[config.mk]
export PLATFORM = ihp-sg13g2
export DESIGN_NAME = snes_pad_emulator
export DESIGN_NICKNAME = d
export VERILOG_FILES = /design/src/rtl/snes_pad_emulator.sv
export SDC_FILE = /design/constraint.sdc
export NUM_CORES = 1
export LEC_CHECK = 0
export ABC_AREA = 1
export BUFFER_PORTS_ARGS = -buffer_cell sg13g2_buf_2
export CAP_MARGIN = 20
export CORE_AREA = 20 20 90 100
export CTS_CLUSTER_SIZE = 6
export DETAILED_ROUTE_END_ITERATION = 7
export DIE_AREA = 0 0 110 120
export HOLD_SLACK_MARGIN = 0.05
export PLACE_DENSITY_LB_ADDON = 0.08
export SLEW_MARGIN = 20
export SYNTH_ARGS = -nofsm -noshare
export SYNTH_HDL_FRONTEND = slang
export SYNTH_SLANG_ARGS = --single-unit
[constraint.sdc]
create_clock -name clock -period 1.2 [get_ports clock]
set_clock_uncertainty 0.05 [all_clocks]
set_input_delay 0.24 -clock clock [delete_from_list [all_inputs] [get_ports clock]]
set_output_delay 0.24 -clock clock [all_outputs]
set_load 0.03 [all_outputs]
[src/rtl/snes_pad_emulator.sv]
// Device-side SNES pad: answers reader latch/clock strobes with 16 active-low
// button bits on pad_data. Strobe inputs are synchronized and glitch-filtered.
module snes_pad_emulator #(
  parameter int SYNC_STAGES   = 2,
  parameter int FILTER_CYCLES = 2
) (
  input  logic        clock,
  input  logic        reset,
  input  logic [11:0] buttons,
  input  logic        pad_latch,
  input  logic        pad_clock,
  output logic        pad_data,
  output logic        frame_start,
  output logic        frame_done,
  output logic [4:0]  bit_index
);

  localparam int CNT_W = (FILTER_CYCLES < 1) ? 1 : $clog2(FILTER_CYCLES + 1);

  typedef enum logic [1:0] {
    IDLE  = 2'd0,
    LOAD  = 2'd1,
    SHIFT = 2'd2
  } state_t;

  // Index 0 carries pad_latch (idles low), index 1 carries pad_clock (idles high).
  logic [1:0]             pins;
  logic [SYNC_STAGES-1:0] sync [2];
  logic [CNT_W-1:0]       cnt  [2];
  logic [1:0]             filt;
  logic [1:0]             filt_d;

  state_t      state, state_next;
  logic [15:0] shreg, shreg_next;
  logic [4:0]  index_next;
  logic        start_next, done_next;

  logic        latch_rise, latch_fall, clock_rise;
  logic [15:0] load_value;

  assign pins = {pad_clock, pad_latch};

  // The filtered level only toggles on the cycle after the counter has held
  // FILTER_CYCLES, which gives the fixed SYNC_STAGES + FILTER_CYCLES + 1 latency.
  always_ff @(posedge clock) begin
    if (reset) begin
      sync[0] <= '0;
      sync[1] <= '1;
      cnt[0]  <= '0;
      cnt[1]  <= '0;
      filt    <= 2'b10;
      filt_d  <= 2'b10;
    end else begin
      for (int unsigned i = 0; i < 2; i++) begin
        sync[i] <= {sync[i][SYNC_STAGES-2:0], pins[i]};
        if (sync[i][SYNC_STAGES-1] == filt[i]) begin
          cnt[i] <= '0;
        end else if (cnt[i] == CNT_W'(FILTER_CYCLES)) begin
          filt[i] <= sync[i][SYNC_STAGES-1];
          cnt[i]  <= '0;
        end else begin
          cnt[i] <= cnt[i] + 1'b1;
        end
      end
      filt_d <= filt;
    end
  end

  assign latch_rise = filt[0] & ~filt_d[0];
  assign latch_fall = ~filt[0] & filt_d[0];
  assign clock_rise = filt[1] & ~filt_d[1];
  assign load_value = {4'b1111, ~buttons};

  always_ff @(posedge clock) begin
    if (reset) begin
      state       <= IDLE;
      shreg       <= '1;
      bit_index   <= 5'd16;
      frame_start <= 1'b0;
      frame_done  <= 1'b0;
    end else begin
      state       <= state_next;
      shreg       <= shreg_next;
      bit_index   <= index_next;
      frame_start <= start_next;
      frame_done  <= done_next;
    end
  end

  always_comb begin
    state_next = state;
    shreg_next = shreg;
    index_next = bit_index;
    start_next = 1'b0;
    done_next  = 1'b0;
    // A latch rise outranks everything, including a same-cycle clock rise.
    if (latch_rise) begin
      state_next = LOAD;
      shreg_next = load_value;
      index_next = 5'd0;
      start_next = 1'b1;
    end else begin
      unique case (state)
        IDLE: shreg_next = '1;
        LOAD: begin
          shreg_next = load_value;
          if (latch_fall) state_next = SHIFT;
        end
        SHIFT: begin
          if (clock_rise) begin
            shreg_next = {1'b1, shreg[15:1]};
            index_next = bit_index + 5'd1;
            if (bit_index == 5'd15) begin
              done_next  = 1'b1;
              state_next = IDLE;
              shreg_next = '1;
            end
          end
        end
        default: state_next = IDLE;
      endcase
    end
  end

  assign pad_data = shreg[0];

endmodule

==> qor.yml, run 1 <==
run_status:
  outcome: "complete, no violations"
clock_network:
  cts_buffer_depth: 2
  cts_inserted_buffers: 9
  postCtsSetupBuffers: 0
  cts_max_level: 3
  cts_tree: "built"
  cts_resized: 0
  cts.sinks: 33
  clkLatencyLatePin_ns: 0.22
  hold_buffers: 0
  path_clk_slew_ns: 0.04
  clockRootBuffer: "buf_4"
floorplan:
  start_util_pct: 55.6
  die_h_um: 120
  io_pins: 24
  fp.dieW_um: 110
  die_area_sq_um: 13200
  tapCellCount: 0
  core_area_sq_um: 5260
  rows: 20
worst_hold_path:
  hold_class: "input pin to flop"
  holdPathStages: 2
  min_to: "sync[0][0]$_SDFF_PP0_"
  hold_start: "pad_latch"
flow_run:
  cap_violations: 0
setup_path:
  cpPeakStageDelay_ns: 0.23
  reg2reg_from: "filt[0]$_SDFFE_PP0P_"
  r2r-end: "shreg[7]$_SDFFE_PP1P_"
  endpoint_kind: "flop"
  cp_data_arrival_time_ns: 1.10
  cp-start-kind: "flop"
  cp_cell_sequence: "inv_4, nor2_2, inv_4, nand2_2, nor2_2, buf_1, a21oi_1, nand2_1, nand2_1"
  cp-startpoint: "filt[0]$_SDFFE_PP0P_"
  r2r_cells: 9
  crit_slowest_cell: "dfrbpq_1"
  required_ns: 1.25
  rrSetupSlack_ns: 0.15
  critPathMaxFanout: 8
  setup.worst_path.class: "flop to flop"
sta:
  setup_viol: 0
  finalSetupTns_ns: 0
  drv_fanout: 0
  setup_slack_ns: 0.147
  finalHoldViolations: 0
  worstMarginPinSlew_ns: 0.173
  fin_crit_sh_pct: 87.7
  drv_slew: 0
  layout_min_cycle_time_ns: 1.05
  timing.fmax_mhz: 950
  rsz0062_at_grt: "false"
  slew_headroom_pct: 93.1
placement:
  dp.cells: 243
  place_ws_ns: 0.163
  gp_congestion: 0.476
  dp_hpwl_um: 3780
  port_buffers: 23
final_layout:
  mostFrequentLayoutCells: "33 x nand2_1, 33 x dfrbpq_1, 33 x tiehi, 26 x a21oi_1, 23 x buf_2"
  antenna_cells: 0
  area_delta_synth_final_pct: 20.5
  n_fill_cell: 293
  multi_input_area_sq_um: 1120
  final-seq-area_sq_um: 1620
  drive_gt1_share_pct: 17.0
  stdcell_count: 259
  nNetsFinal: 270
grt:
  grtUsageTotal_pct: 5.58
  antenna_found_initial: 0
  grt_pass1_vias: 1337
  grt_max_degree: 9
  overflow: 0
  grt_pass1_wl_um: 7960
drt:
  viasPerCell: 5.05
  wl_per_cell_um: 18.6
  vias: 1308
  drtAntennaViolNets: 0
  drt_iter0_drc: 46
  drc_errors: 0
  dr.pass1.iters: 4
  routed_wirelength_um: 4830
power:
  comb_power_share_pct: 2.8
  power.static_leakage_nw: 120
  p_clk_share_pct: 27.5
  switching_share_pct: 15.0
  intPower_mw: 1.73
  ir_drop_v: 0.00439
  p_sw_mw: 0.306
  finalPower_mw: 2.04
  p_per_area_nw_per_um2: 579
  power.share.sequential_pct: 69.7
yosys:
  ys_seq_elements: 33
  synth_cells: 184
  yosysUniqueCellTypes: 24
  netlist_area_sq_um: 2920
  yosysWarnings: 1
  ys_seq_area_share_pct: 55.3
  avgSynthCellArea_sq_um: 15.9
[worst max-delay path by stage]
stage / end / slack [ns] / depth (start not counted)
detailed placement: shreg[6]$_SDFFE_PP1P_ / 0.16 / 9
global placement: shreg[4]$_SDFFE_PP1P_ / 0.21 / 8
CTS: shreg[6]$_SDFFE_PP1P_ / 0.14 / 7
floorplan: shreg[7]$_SDFFE_PP1P_ / 0.26 / 7
global route: shreg[8]$_SDFFE_PP1P_ / 0.02 / 7
finish: shreg[7]$_SDFFE_PP1P_ / 0.15 / 9
[final cells by class]
cell class / instances / area share (%)
Sequential cell: 33 / 45.9
Multi-Input combinational cell: 130 / 31.7
Timing Repair Buffer: 35 / 8.60
Tie cell: 33 / 6.80
Clock buffer: 9 / 3.71
Inverter: 12 / 2.22
Clock inverter: 7 / 1.08
[sequential cells by signal, indices dropped and copies added (netlist names)]
signal and cells:
filt_d 2, bit_index 5, frame_done 1, cnt 4
frame_start 1, state 2, sync 4, shreg 12
filt 2
[cells in the mapped netlist]
cell type,n,area share (%)
dfrbpq_1,33,55
nand2_1,33,8.2
a21oi_1,26,8.1
nor2_1,21,5.2
nand3_1,16,5.0
nor3_1,10,3.1
inv_1,9,1.7
nand2b_1,5,1.6
nor2b_1,5,1.6
buf_2,4,1.2
nand2_2,4,1.5
buf_8,2,1.6
inv_4,2,0.74
nor2_2,2,0.74
o21ai_1,2,0.62
xor2_1,2,0.99
a21o_1,1,0.43
and2_1,1,0.31
buf_1,1,0.25
buf_4,1,0.50
inv_2,1,0.25
nand2b_2,1,0.50
nor2b_2,1,0.43
tiehi,1,0.25
[per-layer routing]
metal   GRT usage (%)  vias to the layer above  wire, um
Metal1              -                      739         -
Metal2           15.5                      557      2810
Metal3           7.98                       12      1970
Metal4              0                        0        57
Metal5              0                        -         0
[power by group through the flow]
stage               Sequential (mW)  Combinational [mW]  Clock (mW)
floorplan                      1.44              0.0319           0
global placement               1.44              0.0537           0
detailed placement             1.44              0.0552           0
CTS                            1.42              0.0554       0.583
global route                   1.42              0.0653       0.625
finish                         1.42              0.0572       0.560
[cells by family after synthesis]
kind of cell	after synthesis	share of synthesized area [%]
xor+xnor	2	0.993
flops	33	55.3
simple gates	99	28.1
other cells	1	0.248
buf+inv	20	6.27
compound gates	29	9.12
[per-stage QoR]
stage               hold WS, ns  util, %  cell area, sq um
floorplan                 0.181        -              3160
global route              0.106     66.9              3520
detailed placement        0.194     63.7              3350
global placement          0.191     63.7              3350
finish                    0.120     66.9              3520
CTS                       0.113     66.9              3520
[critical path: cells and delay by family, from the launching register on]
| kind | cells | cell delay [ns] |
|---|---|---|
| and+or+nand+nor | 5 | 0.29 |
| buffers and inverters | 3 | 0.27 |
| DFF | 1 | 0.23 |
| AOI/OAI and AO/OA | 1 | 0.10 |
Power figures use the tool's default switching activity.
==> run 2: changes to the inputs <==
--- a/config.mk
+++ b/config.mk
@@ -8,10 +8,10 @@
 export ABC_AREA = 1
 export BUFFER_PORTS_ARGS = -buffer_cell sg13g2_buf_2
 export CAP_MARGIN = 20
-export CORE_AREA = 20 20 90 100
+export CORE_AREA = 18 18 88 98
 export CTS_CLUSTER_SIZE = 6
 export DETAILED_ROUTE_END_ITERATION = 7
-export DIE_AREA = 0 0 110 120
+export DIE_AREA = 0 0 106 116
 export HOLD_SLACK_MARGIN = 0.05
 export PLACE_DENSITY_LB_ADDON = 0.08
 export SLEW_MARGIN = 20
==> run 2 against run 1 <==
Against the previous run:
- register-to-register slack worse by 0.02 ns
- sequential power about the same
- critical path depth is 1 lower
- fmax fell by 1.8%
- non-clock buffer count down 2
- setup slack worse by 0.019 ns
- clock power shrank 0.9%
- first-iteration DRC count stayed put
- total power is 0.30% lower
- sequential share of layout area is 0.17 points higher
- flip-flop and latch count stayed put
- largest cell class unchanged
- highest routed layer is now Metal5
==> qor.yml, run 2 (same netlist as run 1, synthesis figures left out) <==
run_status:
  outcome: "complete, no violations"
floorplan:
  io_pins: 24
  start_util_pct: 55.6
  tapCellCount: 0
  die_area_sq_um: 12300
  rows: 20
  core_area_sq_um: 5260
  fp.dieW_um: 106
  die_h_um: 116
drt:
  drt_iter0_drc: 46
  routed_wirelength_um: 4510
  wl_per_cell_um: 17.5
  drtAntennaViolNets: 0
  dr.pass1.iters: 4
  drc_errors: 0
  viasPerCell: 5.08
  vias: 1306
final_layout:
  mostFrequentLayoutCells: "33 x nand2_1, 33 x dfrbpq_1, 33 x tiehi, 26 x a21oi_1, 24 x buf_2"
  finalInstanceArea_sq_um: 3510
  area_delta_synth_final_pct: 20.0
  largest_reg_flops: 12
  regMostFlops: "shreg"
  reg_top3: "shreg (12), bit_index (5)"
  stdcell_count: 257
  fin_util_pct: 66.7
  nNetsFinal: 268
  n_fill_cell: 269
  antenna_cells: 0
  drive_gt1_share_pct: 17.5
grt:
  grtUsagemetal4_pct: 0
  antenna_found_initial: 0
  grt-busiest-layer: "Metal2"
  grtUsageTotal_pct: 5.65
  grt_pass1_wl_um: 7500
  overflow: 0
  grt_use_metal2_pct: 14.9
  grt_pass1_vias: 1282
  grt_max_degree: 9
  use_metal3_pct: 8.33
power:
  finalPower_mw: 2.03
  ir_drop_v: 0.00283
  power.static_leakage_nw: 125
  p_per_area_nw_per_um2: 579
flow_run:
  cap_violations: 0
sta:
  layout_min_cycle_time_ns: 1.07
  worstMarginPinSlew_ns: 0.174
  drv_slew: 0
  drv_fanout: 0
  finalSetupTns_ns: 0
  setup_viol: 0
  slew_headroom_pct: 93.1
  finalHoldViolations: 0
  fin_crit_sh_pct: 89.3
  hold_slack_ns: 0.120
  setup_slack_ns: 0.128
  timing.fmax_mhz: 933
  rsz0062_at_grt: "false"
clock_network:
  postCtsSetupBuffers: 0
  cts_max_level: 3
  cts_resized: 0
  path_clk_slew_ns: 0.04
  clockRootBuffer: "buf_4"
  cts_inserted_buffers: 9
  cts.sinks: 33
  cts_buffer_depth: 2
  cts_tree: "built"
  clkLatencyLatePin_ns: 0.22
  hold_buffers: 0
setup_path:
  crit_slowest_cell: "dfrbpq_1"
  cpPeakStageDelay_ns: 0.24
  setup.worst_path.class: "flop to flop"
  cp-start-kind: "flop"
  cp_data_arrival_time_ns: 1.12
  cp_cell_sequence: "inv_4, nor2_2, buf_1, buf_1, nor2_1, nand3_1, nand2_1, nand2_1"
  endpoint_kind: "flop"
  required_ns: 1.25
  critPathMaxFanout: 7
placement:
  gp_congestion: 0.486
  place_ws_ns: 0.155
  placed_area_sq_um: 3340
  dp_hpwl_um: 3510
  dp.cells: 241
  port_buffers: 23
worst_hold_path:
  hold_class: "input pin to flop"
## run 2: cell count changes in the layout (fill, tap and decap cells not counted), sizes merged
cell  previous run  this run
buf             44        42
## run 2: layer usage
layer   share of wire (%)  wire length [um]
Metal5               0.38                17
Metal4                2.4               109
Metal3                 40              1810
Metal2                 57              2570
## run 2: where the power goes
part	total (mW)	switching, mW	internal (mW)
clock network	0.555	0.263	0.292
registers	1.42	0.00269	1.42
logic	0.0561	0.0341	0.0219
## run 2: worst max-delay path: cells and delay by family (launching register included)
family | cells | cell delay (ns)
flip-flops | 1 | 0.24
AND/OR/NAND/NOR | 5 | 0.29
buffers and inverters | 3 | 0.37
## run 2: area by class of cell
type                    instances  area, sq um  share of cell area (%)
multi-input cells             130         1120                    31.8
inverters                      12         78.0                    2.22
clock buffers                   9          131                    3.72
tie cells                      33          240                    6.83
clock inverters                 7         38.1                    1.09
repair buffers                 33          290                    8.27
flip-flops and latches         33         1620                    46.1
## run 2: worst paths after layout
kind / cells after the start / from / slack [ns] / endpoint
worst min-delay path: 2 / pad_latch / 0.12 / sync[0][0]$_SDFF_PP0_
worst max register to register: 8 / filt[0]$_SDFFE_PP0P_ / 0.13 / shreg[5]$_SDFFE_PP1P_
worst min register to register: 1 / cnt[0][0]$_SDFF_PN0_ / 0.21 / cnt[0][0]$_SDFF_PN0_
worst max-delay path: 8 / filt[0]$_SDFFE_PP0P_ / 0.13 / shreg[5]$_SDFFE_PP1P_
==> run 3: changes to the inputs <==
--- a/config.mk
+++ b/config.mk
@@ -8,10 +8,10 @@
 export ABC_AREA = 1
 export BUFFER_PORTS_ARGS = -buffer_cell sg13g2_buf_2
 export CAP_MARGIN = 20
-export CORE_AREA = 18 18 88 98
+export CORE_AREA = 18 18 86 95
 export CTS_CLUSTER_SIZE = 6
 export DETAILED_ROUTE_END_ITERATION = 7
-export DIE_AREA = 0 0 106 116
+export DIE_AREA = 0 0 104 113
 export HOLD_SLACK_MARGIN = 0.05
 export PLACE_DENSITY_LB_ADDON = 0.08
 export SLEW_MARGIN = 20
==> constraint.sdc (replaced) <==
create_clock -name clock -period 1.4 [get_ports clock]
set_clock_uncertainty 0.05 [all_clocks]
set_input_delay 0.28 -clock clock [delete_from_list [all_inputs] [get_ports clock]]
set_output_delay 0.28 -clock clock [all_outputs]
set_load 0.03 [all_outputs]
==> run 3 against run 2 <==
Against the previous run:
- flip-flop and latch count unchanged
- critical endpoint is now shreg[2]$_SDFFE_PP1P_
- via count increased by 0.92%
- sequential power fell by 14%
- clock power fell by 14%
- wire length rose by 4.4%
- first-iteration DRC count grew 63%
- clock-buffer cell count did not move
- cell area decreased by 0.47%
==> qor.yml, run 3 (same netlist as run 1, synthesis figures left out) <==
placement:
  gp_congestion: 0.473
  dp_hpwl_um: 3650
  placed_area_sq_um: 3320
  place_ws_ns: 0.316
  dp.cells: 240
  port_buffers: 23
drt:
  drtAntennaViolNets: 0
  routed_wirelength_um: 4700
  viasPerCell: 5.15
  drc_errors: 0
  wl_per_cell_um: 18.4
  drt_iter0_drc: 75
  dr.pass1.iters: 4
  vias: 1318
sta:
  timing.fmax_mhz: 903
  drv_slew: 0
  setup_viol: 0
  hold_slack_ns: 0.160
  drv_fanout: 0
  worstMarginPinSlew_ns: 0.187
  finalHoldViolations: 0
  fin_crit_sh_pct: 79.1
  finalSetupTns_ns: 0
  rsz0062_at_grt: "false"
  slew_headroom_pct: 92.5
  layout_min_cycle_time_ns: 1.11
  setup_slack_ns: 0.293
power:
  switching_share_pct: 15.0
  intPower_mw: 1.48
  ir_drop_v: 0.00881
  p_per_area_nw_per_um2: 500
  p_sw_mw: 0.262
  comb_power_share_pct: 2.8
  p_clk_share_pct: 27.5
  power.share.sequential_pct: 69.7
  power.static_leakage_nw: 115
floorplan:
  tapCellCount: 0
  start_util_pct: 57.1
  rows: 20
  io_pins: 24
  core_area_sq_um: 5120
  die_area_sq_um: 11800
  die_h_um: 113
  fp.dieW_um: 104
clock_network:
  path_clk_slew_ns: 0.04
  cts_tree: "built"
  cts.sinks: 33
  hold_buffers: 0
  cts_resized: 0
  clockRootBuffer: "buf_4"
  cts_inserted_buffers: 9
  clkLatencyLatePin_ns: 0.22
  cts_buffer_depth: 2
  postCtsSetupBuffers: 0
  cts_max_level: 3
grt:
  grt_max_degree: 9
  grt_pass1_vias: 1341
  antenna_found_initial: 0
  grtUsageTotal_pct: 6.21
  overflow: 0
  grt_pass1_wl_um: 7820
final_layout:
  mostFrequentLayoutCells: "33 x nand2_1, 33 x dfrbpq_1, 33 x tiehi, 26 x a21oi_1, 23 x buf_2"
  largest_reg_flops: 12
  area_delta_synth_final_pct: 19.5
  finalInstanceArea_sq_um: 3490
  multi_input_area_sq_um: 1120
  stdcell_count: 256
  final-seq-area_sq_um: 1620
  nNetsFinal: 267
  regMostFlops: "shreg"
  drive_gt1_share_pct: 16.8
  n_fill_cell: 262
  antenna_cells: 0
  reg_top3: "shreg (12), bit_index (5)"
setup_path:
  rrSetupSlack_ns: 0.29
  required_ns: 1.45
  endpoint_kind: "flop"
  r2r-end: "shreg[2]$_SDFFE_PP1P_"
  critPathMaxFanout: 8
  cp_data_arrival_time_ns: 1.16
  cp-start-kind: "flop"
  endpoint: "shreg[2]$_SDFFE_PP1P_"
  r2r_cells: 9
  reg2reg_from: "filt[0]$_SDFFE_PP0P_"
  setup.worst_path.class: "flop to flop"
  cp-startpoint: "filt[0]$_SDFFE_PP0P_"
run_status:
  outcome: "complete, no violations"
worst_hold_path:
  hold_class: "input pin to flop"
flow_run:
  cap_violations: 0
==> run 3: cell types whose count changed in the layout (fill, tap and decap cells not counted), sizes merged <==
cell	change
buf	-1
==> run 3: critical path, stage by stage (launching register included) <==
cell,delay (ns)
dfrbpq_1,0.23
inv_4,0.05
nor2_2,0.13
inv_4,0.06
nand2_2,0.04
nor2_2,0.06
buf_1,0.15
a21oi_1,0.11
nand2_1,0.08
nand2_1,0.04
==> run 3: per-stage QoR <==
| step | power, mW | util, % |
|---|---|---|
| 4_1_cts | 1.76 | 68.3 |
| 3_3_place_gp | 1.28 | 65.0 |
| 5_1_grt | 1.81 | 68.3 |
| 2_1_floorplan | 1.26 | - |
| 3_5_place_dp | 1.28 | 65.0 |
| 6_report | 1.75 | 68.3 |
==> run 3: area by class of cell <==
class / count / area share (%)
tie cells: 33 / 6.86
clock inverters: 7 / 1.09
inverters: 12 / 2.23
flip-flops and latches: 33 / 46.3
repair buffers: 32 / 7.84
clock buffers: 9 / 3.74
multi-input cells: 130 / 31.9
==> run 3: worst min path at each step <==
| stage | startpoint | end | cells past startpoint |
|---|---|---|---|
| after floorplan | cnt[1][0]$_SDFF_PN0_ | cnt[1][0]$_SDFF_PN0_ | 1 |
| after global placement | cnt[0][0]$_SDFF_PN0_ | cnt[0][0]$_SDFF_PN0_ | 1 |
| after detailed placement | cnt[0][0]$_SDFF_PN0_ | cnt[0][0]$_SDFF_PN0_ | 1 |
| after CTS | pad_latch | sync[0][0]$_SDFF_PP0_ | 2 |
| after global routing | pad_latch | sync[0][0]$_SDFF_PP0_ | 2 |
| final | pad_latch | sync[0][0]$_SDFF_PP0_ | 2 |
==> run 3: power groups by stage <==
stage          registers (mW)  clock network [mW]  logic, mW
4_1_cts                  1.22               0.496     0.0470
6_report                 1.22               0.480     0.0490
3_3_place_gp             1.23                   0     0.0461
5_1_grt                  1.22               0.540     0.0554
2_1_floorplan            1.23                   0     0.0273
3_5_place_dp             1.23                   0     0.0468
==> run 3: metal layers <==
metal / vias to the layer above / global-route usage, % / wire length [um]
Metal1: 731 / - / -
Metal2: 557 / 16.9 / 2760
Metal3: 28 / 8.81 / 1810
Metal4: 2 / 0.384 / 133
Metal5: - / 0 / 6
